File: src/rtl/fp_int_to_float_if.sv
// Start/Busy/Done handshake and operand/result bus for the int-to-float converter.
interface fp_int_to_float_if;
  logic        i_start;
  logic [31:0] i_a;
  logic        o_busy;
  logic        o_done;
  logic [31:0] o_result;

  modport master (output i_start, output i_a, input o_busy, input o_done, input o_result);
  modport slave  (input i_start, input i_a, output o_busy, output o_done, output o_result);
endinterface

File: src/rtl/fp_int_to_float.sv
// Signed 32-bit integer to IEEE-754 single conversion, round-to-nearest-even,
// normalized one left shift per cycle.
module fp_int_to_float (
  input  logic              i_clk,
  input  logic              i_rst,
  fp_int_to_float_if.slave  bus
);
  localparam int unsigned W_INT  = 32;
  localparam int unsigned W_EXP  = 8;
  localparam int unsigned W_FRAC = 23;
  localparam logic [W_EXP-1:0] EXP_TOP = W_EXP'(158);

  typedef enum logic [2:0] {
    S_IDLE, S_LOAD, S_ZERO_CHECK, S_NORMALIZE, S_ROUND, S_PACK
  } state_t;

  state_t             r_state, w_state_nxt;
  logic [W_INT-1:0]   r_a, w_a_nxt;
  logic               r_sgn, w_sgn_nxt;
  logic [W_INT-1:0]   r_mag, w_mag_nxt;
  logic [W_EXP-1:0]   r_exp, w_exp_nxt;
  logic [W_FRAC-1:0]  r_frac, w_frac_nxt;
  logic [W_INT-1:0]   r_result, w_result_nxt;
  logic               r_busy, w_busy_nxt;
  logic               r_done, w_done_nxt;

  // Rounding: an all-ones fraction that increments wraps to zero and carries into the exponent.
  logic               w_inc;
  logic               w_carry;
  logic [W_FRAC-1:0]  w_frac_rnd;

  assign w_inc      = r_mag[7] & ((|r_mag[6:0]) | r_mag[8]);
  assign w_carry    = w_inc & (&r_mag[30:8]);
  assign w_frac_rnd = r_mag[30:8] + W_FRAC'(w_inc);

  always_ff @(posedge i_clk) begin
    if (i_rst) begin
      r_state  <= S_IDLE;
      r_a      <= '0;
      r_sgn    <= 1'b0;
      r_mag    <= '0;
      r_exp    <= '0;
      r_frac   <= '0;
      r_result <= '0;
      r_busy   <= 1'b0;
      r_done   <= 1'b0;
    end else begin
      r_state  <= w_state_nxt;
      r_a      <= w_a_nxt;
      r_sgn    <= w_sgn_nxt;
      r_mag    <= w_mag_nxt;
      r_exp    <= w_exp_nxt;
      r_frac   <= w_frac_nxt;
      r_result <= w_result_nxt;
      r_busy   <= w_busy_nxt;
      r_done   <= w_done_nxt;
    end
  end

  always_comb begin
    w_state_nxt  = r_state;
    w_a_nxt      = r_a;
    w_sgn_nxt    = r_sgn;
    w_mag_nxt    = r_mag;
    w_exp_nxt    = r_exp;
    w_frac_nxt   = r_frac;
    w_result_nxt = r_result;
    w_done_nxt   = 1'b0;

    case (r_state)
      S_IDLE: begin
        if (bus.i_start) begin
          w_a_nxt     = bus.i_a;
          w_state_nxt = S_LOAD;
        end
      end
      S_LOAD: begin
        // Negating 0x80000000 yields 0x80000000, which is exactly 2^31 unsigned.
        w_sgn_nxt   = r_a[W_INT-1];
        w_mag_nxt   = r_a[W_INT-1] ? W_INT'(-r_a) : r_a;
        w_exp_nxt   = EXP_TOP;
        w_state_nxt = S_ZERO_CHECK;
      end
      S_ZERO_CHECK: begin
        if (r_mag == '0) begin
          w_result_nxt = '0;
          w_done_nxt   = 1'b1;
          w_state_nxt  = S_IDLE;
        end else begin
          w_state_nxt  = S_NORMALIZE;
        end
      end
      S_NORMALIZE: begin
        if (r_mag[W_INT-1]) begin
          w_state_nxt = S_ROUND;
        end else begin
          w_mag_nxt = {r_mag[W_INT-2:0], 1'b0};
          w_exp_nxt = r_exp - W_EXP'(1);
        end
      end
      S_ROUND: begin
        w_frac_nxt  = w_frac_rnd;
        w_exp_nxt   = w_carry ? r_exp + W_EXP'(1) : r_exp;
        w_state_nxt = S_PACK;
      end
      S_PACK: begin
        w_result_nxt = {r_sgn, r_exp, r_frac};
        w_done_nxt   = 1'b1;
        w_state_nxt  = S_IDLE;
      end
      default: w_state_nxt = S_IDLE;
    endcase

    w_busy_nxt = (w_state_nxt != S_IDLE);
  end

  assign bus.o_busy   = r_busy;
  assign bus.o_done   = r_done;
  assign bus.o_result = r_result;
endmodule

File: src/flat_wrapper.sv
// flat-port wrapper written by rule: the top's interface ports become plain ports
module fp_int_to_float_flat 
  (i_clk, i_rst, bus_i_start, bus_i_a, bus_o_busy, bus_o_done, bus_o_result);
  fp_int_to_float_if bus_i ();
  input  logic i_clk;
  input  logic i_rst;
  input wire logic [$bits(bus_i.i_start)-1:0] bus_i_start;
  input wire logic [$bits(bus_i.i_a)-1:0] bus_i_a;
  output wire logic [$bits(bus_i.o_busy)-1:0] bus_o_busy;
  output wire logic [$bits(bus_i.o_done)-1:0] bus_o_done;
  output wire logic [$bits(bus_i.o_result)-1:0] bus_o_result;
  assign bus_i.i_start = bus_i_start;
  assign bus_i.i_a = bus_i_a;
  assign bus_o_busy = bus_i.o_busy;
  assign bus_o_done = bus_i.o_done;
  assign bus_o_result = bus_i.o_result;
  fp_int_to_float u_core (.i_clk(i_clk), .i_rst(i_rst), .bus(bus_i));
endmodule
File: config.mk
export PLATFORM = ihp-sg13g2
export DESIGN_NAME = fp_int_to_float_flat
export DESIGN_NICKNAME = d
export VERILOG_FILES = /design/src/rtl/fp_int_to_float_if.sv /design/src/rtl/fp_int_to_float.sv /design/src/flat_wrapper.sv
export SDC_FILE = /design/constraint.sdc
export NUM_CORES = 1
export LEC_CHECK = 0
export ABC_AREA = 0
export BUFFER_PORTS_ARGS = -buffer_cell sg13g2_buf_2
export CAP_MARGIN = 20
export CELL_PAD_IN_SITES_DETAIL_PLACEMENT = 0
export CELL_PAD_IN_SITES_GLOBAL_PLACEMENT = 1
export CORE_MARGIN = 22
export CORE_UTILIZATION = 47
export DETAILED_ROUTE_END_ITERATION = 16
export PLACE_DENSITY_LB_ADDON = 0.1
export SYNTH_ARGS = -nofsm -noshare
export SYNTH_HDL_FRONTEND = slang
export SYNTH_SLANG_ARGS = --single-unit
File: constraint.sdc
create_clock -name i_clk -period 3.7 [get_ports i_clk]
set_input_delay 0.74 -clock i_clk [delete_from_list [all_inputs] [get_ports i_clk]]
set_output_delay 0.74 -clock i_clk [all_outputs]
set_load 0.02 [all_outputs]
==> out/qor.yml, run 1 <==
dieArea_mm2: 0.0457
chipWidth_um: 214
io_buffers: 68
row_count: 44
synth-simple-area-share: 0.235
grt_max_degree: 17
post-place-ws_ns: 1.52
leakagePower_nw: 833
grt_usage: 0.0754
ir_worst_vdd_uv: 5680
cts_buffer_depth: 3
grt_pass1_wl_mm: 40.4
antenna_left: 0
endpoint_kind: "flip-flop"
synthTopCellsByArea: "dfrbpq_1, nand2_1, a21oi_1"
numCtsBuffers: 49
skew_ns: 0.00407
dp_hpwl_mm: 19.5
seq_area_frac_synth: 0.481
vias: 6207
die_h_um: 214
path_class: "flip-flop to flip-flop"
fin_crit_ns: 2.03
numClockSinks: 133
stdcell_count: 1099
initial_utilization: 0.480
wire_per_inst_um: 22.9
cts_resized: 0
synth_area_mm2: 0.0135
synth.avg_cell_area_um2: 15.6
maxCapViolCount: 0
power_density_mw_per_mm2: 267
synth_compound_area_frac: 0.164
synth_top_area_frac: 0.481
fmax_mhz: 492
place_inst: 1045
setup_viol: 0
period_share: 0.549
slew_viol_final: 0
cts_tree: "done"
max_slew_margin: 0.816
htree_levels: 5
route.detailed.drc: 0
synth-xor-area-share: 0.0375
cp-start-kind: "flip-flop"
violations: "max-fanout violations"
drt_iter0_drc: 195
worstPathRequired_ns: 3.95
synth_area_leader_cell: "dfrbpq_1"
place.gp.congestion: 0.514
worst_pin_slew_ns: 0.461
final_hold_viol_count: 0
via_per_inst: 5.65
diodes: 0
finalSetupTns_ns: 0
grt_overflow: 0
ctsHoldBuffers: 0
holdCritPathClass: "flip-flop to flip-flop"
netlist-cell-type-count: 34
antenna_found_initial: 0
path_clk_slew_ns: 0.02
critPathArrivalTime_ns: 2.28
fin_nets: 1131
synthMuxAreaShare: 0.00536
crit_fanout: 8
cts_root_buffer: "buf_8"
first_pass_iters: 4
fanout_violations: 1
core_mm2: 0.0282
grt_pass1_vias: 6682
synthCells: 865
clock_latency_ns: 0.37
ys_warn_count: 1
area_delta_synth_final_pct: 19.9
postCtsSetupBuffers: 0
rsz0062_at_grt: "no"
synth_comb_area_leader: "simple AND/OR/NAND/NOR gates"
n_tap_cell: 0
final_layout_size_suffix_gt1_frac: 0.114
ios: 69
ys_ff_latch: 133
status: "finished, violations left"
worst_slack_ns: 1.67
drt_wl_total_mm: 25.1
==> cell families after synthesis <==
logic type | Yosys count
AND/OR/NAND/NOR | 364
XOR/XNOR | 35
other | 1
multiplexers | 4
flip-flops | 133
AO/OA/AOI/OAI | 217
buffers and inverters | 111
==> sequential cells by signal, summed over array words and instances, names as in the netlist <==
| name | flops |
|---|---|
| u_core.r_sgn | 1 |
| u_core.bus.o_busy | 1 |
| u_core.r_mag | 32 |
| u_core.r_frac | 23 |
| u_core.bus.o_done | 1 |
| u_core.bus.o_result | 32 |
| u_core.r_a | 32 |
| u_core.r_exp | 8 |
| u_core.r_state | 3 |
==> synthesized netlist by cell type, drive strengths merged <==
cell type  count
buf           87
mux2           4
nor2          81
nand4         10
or2            7
or3            4
and4           4
or4            3
nor3          33
nand3b         5
xnor2         17
a21o          40
a221oi        19
and2          46
a22oi          5
nand2b         7
nor4          26
dfrbpq       133
nand3         22
nand2        108
inv           24
tiehi          1
a21oi         84
o21ai         69
and3           6
nor2b          2
xor2          18
==> through the flow <==
stage	area, µm²	util	hold slack, ns	total power [mW]
final	16200	0.576	0.305	4.34
after global placement	14700	0.522	0.299	2.54
after global routing	16200	0.576	0.318	4.50
after CTS	16200	0.576	0.308	4.36
after floorplan	14500	-	0.283	2.47
after detailed placement	14700	0.522	0.301	2.54
==> layout make-up <==
type	count	area, µm²
fillers	1549	11900
flip-flops and latches	133	6520
multi-input cells	620	5990
clock buffers	49	1500
repair buffers	135	1100
tie cells	133	965
inverters	24	131
clock inverters	5	27.2
==> routing by layer <==
metal,global-route usage,share of wire,vias to the layer above,wire length (µm)
Metal5,0,0,-,0
Metal4,0.000294,0.0088,0,220
Metal3,0.135,0.49,44,12300
Metal2,0.169,0.50,2770,12600
Metal1,-,-,3393,-
==> final timing paths <==
kind | from | end | slack (ns) | depth (start not counted)
worst max register to register | u_core.r_mag[8] | u_core.bus.o_result[6] | 1.67 | 9
worst min register to register | u_core.bus.o_result[13] | u_core.bus.o_result[13] | 0.31 | 1
worst max-delay path | u_core.r_mag[8] | u_core.bus.o_result[6] | 1.67 | 9
worst min-delay path | u_core.bus.o_result[13] | u_core.bus.o_result[13] | 0.31 | 1
==> cells in the final DEF, fill, tap and decap left out, types with 17 or more instances in the layout <==
| master | count |
|---|---|
| nor2_1 | 80 |
| tiehi | 133 |
| a21oi_1 | 84 |
| o21ai_1 | 69 |
| xnor2_1 | 17 |
| buf_1 | 67 |
| buf_2 | 68 |
| a221oi_1 | 19 |
| nor4_1 | 21 |
| nand2_1 | 108 |
| nor3_1 | 32 |
| buf_8 | 33 |
| dfrbpq_1 | 133 |
| a21o_1 | 40 |
| nand3_1 | 22 |
| and2_1 | 46 |
| inv_1 | 29 |
| xor2_1 | 18 |
==> critical path, stage by stage (launching register included) <==
cell,delay (ns)
dfrbpq_1,0.23
nor4_1,0.22
nand4_1,0.16
nor3_1,0.41
and2_1,0.19
nor3_1,0.10
buf_1,0.16
buf_1,0.15
buf_1,0.16
a21o_1,0.14
==> report_power, final <==
group          switching [mW]  internal, mW
combinational           0.242         0.143
clock                   0.520          1.28
sequential             0.0777          2.07
total                   0.839          3.49
No activity file was read; power rests on OpenSTA's default activity.
==> run 2: changes to the inputs <==
--- a/config.mk
+++ b/config.mk
@@ -11,7 +11,7 @@
 export CELL_PAD_IN_SITES_DETAIL_PLACEMENT = 0
 export CELL_PAD_IN_SITES_GLOBAL_PLACEMENT = 1
 export CORE_MARGIN = 22
-export CORE_UTILIZATION = 47
+export CORE_UTILIZATION = 43
 export DETAILED_ROUTE_END_ITERATION = 16
 export PLACE_DENSITY_LB_ADDON = 0.1
 export SYNTH_ARGS = -nofsm -noshare
==> constraint.sdc (replaced) <==
create_clock -name i_clk -period 1.8 [get_ports i_clk]
set_input_delay 0.36 -clock i_clk [delete_from_list [all_inputs] [get_ports i_clk]]
set_output_delay 0.36 -clock i_clk [all_outputs]
set_load 0.02 [all_outputs]
==> out/qor.yml, run 2 (synthesis gave the netlist of run 1 again) <==
p_sw_frac: 0.194  # +0.000507
path_class: "flip-flop to flip-flop"
maxCapViolCount: 0  # unchanged
worstPathRequired_ns: 1.99  # -1.96 ns
holdCritPathClass: "input port to flip-flop"
metal4_length_um: 751  # +240%
drt-metal2-wl_mm: 12.6  # -0.74%
post-route-cell-area_mm2: 0.0165  # +1.4%
stdcell_count: 1126  # +2.5%
fanout_violations: 1  # unchanged
htree_levels: 5  # unchanged
period_share: 0.861  # +0.312
dieArea_mm2: 0.0490  # +7.4%
cp_slowest_cell: "or4_1"
clock_latency_ns: 0.38  # about the same
ctsHoldBuffers: 0  # unchanged
leakagePower_nw: 972  # +17%
path_cells: "or4_1 > nor4_2 > buf_1 > nand3_1 > o21ai_1 > a21oi_1 > nor4_1"
p_seq_frac: 0.494  # about the same
slowest_delay_ns: 0.23  # -0.18 ns
chipWidth_um: 221  # +3.6%
nFillCells: 1803  # +16%
violations: "max-fanout violations"
drt_wl_total_mm: 26.0  # +3.4%
post-route-util: 0.535  # -0.0416
total_power_mw: 8.94  # +110%
critical_path.top_delay_family: "simple AND/OR/NAND/NOR gates"
antenna_found_initial: 0  # unchanged
place_inst: 1072  # +2.6%
mostFrequentLayoutCells: "dfrbpq_1, tiehi, nand2_1"
grt_pass1_wl_mm: 41.1  # +1.8%
dp_hpwl_mm: 20.5  # +5.3%
power_density_mw_per_mm2: 543  # +100%
rsz0062_at_grt: "no"
route.detailed.drc: 0  # unchanged
io_buffers: 68  # unchanged
place.gp.congestion: 0.518  # +0.86%
whs_ns: 0.165  # -0.140 ns
core_mm2: 0.0308  # +9.3%
skew_ns: 0.0178  # +0.0137 ns
crit_fanout: 5  # -3
grt_pass1_vias: 6645  # -0.55%
wl_metal3_mm: 12.7  # +3.4%
numCtsBuffers: 49  # unchanged
placed_cell_area_mm2: 0.0149  # +1.5%
wire_per_inst_um: 23.1  # +0.95%
power.switching_mw: 1.74  # +110%
cts_root_buffer: "buf_8"
antenna_left: 0  # unchanged
pwr-share-comb: 0.092  # +0.003
internal_power_mw: 7.21  # +110%
final_hold_viol_count: 0  # unchanged
finalSetupTns_ns: 0  # unchanged
drt_iter0_drc: 215  # +10%
grt_max_degree: 17  # unchanged
path_clk_slew_ns: 0.02  # about the same
max_slew_margin: 0.879  # +0.0632
area_delta_synth_final_pct: 21.6
slew_viol_final: 0  # unchanged
fmax_mhz: 645  # +31%
cts_buffer_depth: 3  # unchanged
initial_utilization: 0.440  # -0.0408
fin_nets: 1158  # +2.4%
die_h_um: 221  # +3.6%
final_layout_size_suffix_gt1_frac: 0.121  # +0.00704
numClockSinks: 133  # unchanged
p_clk_frac: 0.415  # about the same
worst_slack_ns: 0.249  # -1.42 ns
cts_resized: 0  # unchanged
ios: 69  # unchanged
grt_usage: 0.0726  # -0.00280
worst_pin_slew_ns: 0.303  # -0.159 ns
setup_viol: 0  # unchanged
post-place-ws_ns: 0.155  # -1.36 ns
fin_crit_ns: 1.55  # -0.482 ns
n_tap_cell: 0  # unchanged
row_count: 46  # +4.5%
postCtsSetupBuffers: 0  # unchanged
first_pass_iters: 4  # unchanged
vias: 6289  # +1.3%
status: "finished, violations left"
diodes: 0  # unchanged
endpoint_kind: "flip-flop"
critPathArrivalTime_ns: 1.74  # -0.54 ns
ir_worst_vdd_uv: 10100  # +77%
via_per_inst: 5.59  # -1.1%
path_buf_inv: 1  # -2
cp-start-kind: "flip-flop"
grt_overflow: 0  # unchanged
cts_tree: "done"
-- run 2: cell count changes in the layout (fill, tap and decap cells not counted), sizes merged --
cell,delta
buf,+27
-- run 2: final cells by class --
type / count / area, µm² / share of cell area
clock buffers: 49 / 1500 / 0.0914
clock inverters: 5 / 27.2 / 0.00165
inverters: 24 / 131 / 0.00793
multi-input cells: 620 / 6000 / 0.364
flip-flops and latches: 133 / 6520 / 0.396
tie cells: 133 / 965 / 0.0586
repair buffers: 162 / 1320 / 0.0803
-- run 2: routing by layer --
layer | vias to the layer above | part of all wire | global-route usage
Metal3 | 72 | 0.49 | 0.128
Metal2 | 2759 | 0.48 | 0.166
Metal5 | - | 0 | 0
Metal4 | 0 | 0.029 | 0
Metal1 | 3458 | - | -
-- run 2: tightest hold or removal path, delay by kind of cell --
kind	cells	cell delay [ns]
AOI/OAI and AO/OA	1	0.05
buffers and inverters	1	0.06
and+or+nand+nor	1	0.03
-- run 2: power by group through the flow --
stage | Sequential, mW | Combinational, mW | Clock [mW]
after global routing | 4.44 | 0.933 | 3.92
final | 4.42 | 0.819 | 3.71
after CTS | 4.42 | 0.825 | 3.77
after floorplan | 4.34 | 0.734 | 0
after global placement | 4.44 | 0.826 | 0
after detailed placement | 4.45 | 0.820 | 0
-- run 2: path summary, 6_finish.rpt --
path,startpoint,to,slack (ns),cells after the start
max reg2reg,u_core.r_a[8],u_core.r_mag[24],0.25,7
min reg2reg,u_core.bus.o_result[9],u_core.bus.o_result[9],0.30,1
min,bus_i_a[6],u_core.r_a[6],0.17,3
max,u_core.r_a[8],u_core.r_mag[24],0.25,7
==> run 3: changes to the inputs <==
--- a/config.mk
+++ b/config.mk
@@ -11,7 +11,7 @@
 export CELL_PAD_IN_SITES_DETAIL_PLACEMENT = 0
 export CELL_PAD_IN_SITES_GLOBAL_PLACEMENT = 1
 export CORE_MARGIN = 22
-export CORE_UTILIZATION = 43
+export CORE_UTILIZATION = 47
 export DETAILED_ROUTE_END_ITERATION = 16
 export PLACE_DENSITY_LB_ADDON = 0.1
 export SYNTH_ARGS = -nofsm -noshare
==> constraint.sdc (replaced) <==
create_clock -name i_clk -period 1.99 [get_ports i_clk]
set_input_delay 0.398 -clock i_clk [delete_from_list [all_inputs] [get_ports i_clk]]
set_output_delay 0.398 -clock i_clk [all_outputs]
set_load 0.02 [all_outputs]
==> out/qor.yml, run 3 (synthesis gave the netlist of run 1 again) <==
status: "finished, violations left"
violations: "max-fanout violations"
area_delta_synth_final_pct: 21.3
cts_tree: "done"
vias: 6345  # +0.89%
fmax_mhz: 589  # -8.7%
drt_wl_total_mm: 26.1  # +0.26%
postCtsSetupBuffers: 0  # unchanged
setup_viol: 0  # unchanged
total_power_mw: 8.10  # -9.4%
r2r_cells: 7  # unchanged
cp-start-kind: "flip-flop"
path_clk_slew_ns: 0.03  # about the same
clock_latency_ns: 0.37  # about the same
place.gp.congestion: 0.513  # -0.98%
numCtsBuffers: 49  # unchanged
fanout_violations: 1  # unchanged
first_pass_iters: 4  # unchanged
max_slew_margin: 0.752  # -0.127
grt_usage: 0.0777  # +0.00514
finalSetupTns_ns: 0  # unchanged
grt_overflow: 0  # unchanged
via_per_inst: 5.66  # +1.3%
slew_viol_final: 0  # unchanged
r2r_start: "u_core.r_mag[8]"
ctsHoldBuffers: 0  # unchanged
maxCapViolCount: 0  # unchanged
critPathArrivalTime_ns: 1.95  # +0.21 ns
worstPathRequired_ns: 2.24  # +0.25 ns
fin_crit_ns: 1.70  # +0.148 ns
grt_pass1_wl_mm: 41.3  # +0.45%
drt_iter0_drc: 301  # +40%
diodes: 0  # unchanged
holdCritPathClass: "input port to flip-flop"
io_buffers: 68  # unchanged
cts_buffer_depth: 3  # unchanged
numClockSinks: 133  # unchanged
endpoint_kind: "flip-flop"
worstHoldStart: "bus_i_a[18]"
ios: 69  # unchanged
wl_metal3_mm: 12.7  # +0.17%
power_density_mw_per_mm2: 493  # -9.2%
rsz0062_at_grt: "no"
final_hold_viol_count: 0  # unchanged
antenna_found_initial: 0  # unchanged
row_count: 44  # -4.3%
whs_endpoint: "u_core.r_a[18]"
antenna_left: 0  # unchanged
period_share: 0.854  # -0.00792
r2r_setup_slack_ns: 0.29  # +0.04 ns
whs_path_depth: 3  # unchanged
grt_max_degree: 17  # unchanged
nFillCells: 1566  # -13%
grt_pass1_vias: 6725  # +1.2%
final_layout_size_suffix_gt1_frac: 0.118  # -0.00313
die_h_um: 214  # -3.5%
leakagePower_nw: 821  # -16%
mostFrequentLayoutCells: "dfrbpq_1, tiehi, nand2_1"
n_tap_cell: 0  # unchanged
place_inst: 1068  # -0.37%
cts_root_buffer: "buf_8"
route.detailed.drc: 0  # unchanged
metal4_length_um: 418  # -44%
skew_ns: 0.00689  # -0.0109 ns
cts_resized: 0  # unchanged
stdcell_count: 1122  # -0.36%
path_class: "flip-flop to flip-flop"
dieArea_mm2: 0.0457  # -6.8%
ir_worst_vdd_uv: 26800  # +170%
worst_pin_slew_ns: 0.622  # +0.319 ns
htree_levels: 5  # unchanged
core_mm2: 0.0282  # -8.5%
chipWidth_um: 214  # -3.5%
dp_hpwl_mm: 20.3  # -0.83%
initial_utilization: 0.480  # +0.0408
drt-metal2-wl_mm: 12.9  # +3.0%
wire_per_inst_um: 23.2  # +0.62%
crit_fanout: 8  # +3
r2r-end: "u_core.bus.o_result[7]"
whs_ns: 0.200  # +0.0343 ns
fin_nets: 1154  # -0.35%
run 3: cell count changes in the layout (fill, tap and decap cells not counted), sizes merged:
cell  previous run  this run
buf            211       207
run 3: report_power, final:
group | total [mW] | internal [mW] | switching [mW]
Sequential | 3.97 | 3.84 | 0.125
Combinational | 0.770 | 0.282 | 0.488
Clock | 3.36 | 2.39 | 0.972
Total | 8.10 | 6.51 | 1.58
run 3: area by class of cell:
type,count,area [µm²],share of cell area
timing repair buffer,158,1280,0.0781
tie,133,965,0.0588
sequential,133,6520,0.397
multi-input combinational,620,5990,0.365
inverter,24,131,0.00796
clock inverter,5,27.2,0.00166
clock buffer,49,1500,0.0916
run 3: how the worst max path moves through the flow:
| stage | cells after the start | start | slack (ns) | to |
|---|---|---|---|---|
| final | 7 | u_core.r_mag[8] | 0.29 | u_core.bus.o_result[7] |
| after global routing | 7 | u_core.r_mag[7] | 0.09 | u_core.bus.o_result[7] |
| after CTS | 7 | u_core.r_mag[7] | 0.26 | u_core.bus.o_result[7] |
| after global placement | 7 | u_core.r_mag[8] | 0.30 | u_core.bus.o_result[3] |
| after floorplan | 8 | u_core.r_mag[9] | 0.60 | u_core.r_frac[20] |
| after detailed placement | 7 | u_core.r_mag[7] | 0.28 | u_core.bus.o_result[6] |
run 3: per-stage QoR:
stage	setup slack (ns)	util	area (µm²)
4_1_cts	0.263	0.583	16400
5_1_grt	0.0909	0.583	16400
3_5_place_dp	0.281	0.528	14900
2_1_floorplan	0.598	-	14500
3_3_place_gp	0.297	0.528	14900
6_report	0.291	0.583	16400
run 3: critical path: stages (launching register included):
cell      delay, ns
dfrbpq_1       0.23
nor4_1         0.22
nand4_1        0.17
nor3_1         0.31
and2_1         0.17
nor3_1         0.15
buf_1          0.18
a21o_1         0.15
run 3: layer usage:
metal   global-route usage  part of all wire  vias up
Metal4                   0             0.016        0
Metal3               0.138              0.49       70
Metal1                   -                 -     3448
Metal5                   0                 0        -
Metal2               0.176              0.50     2827
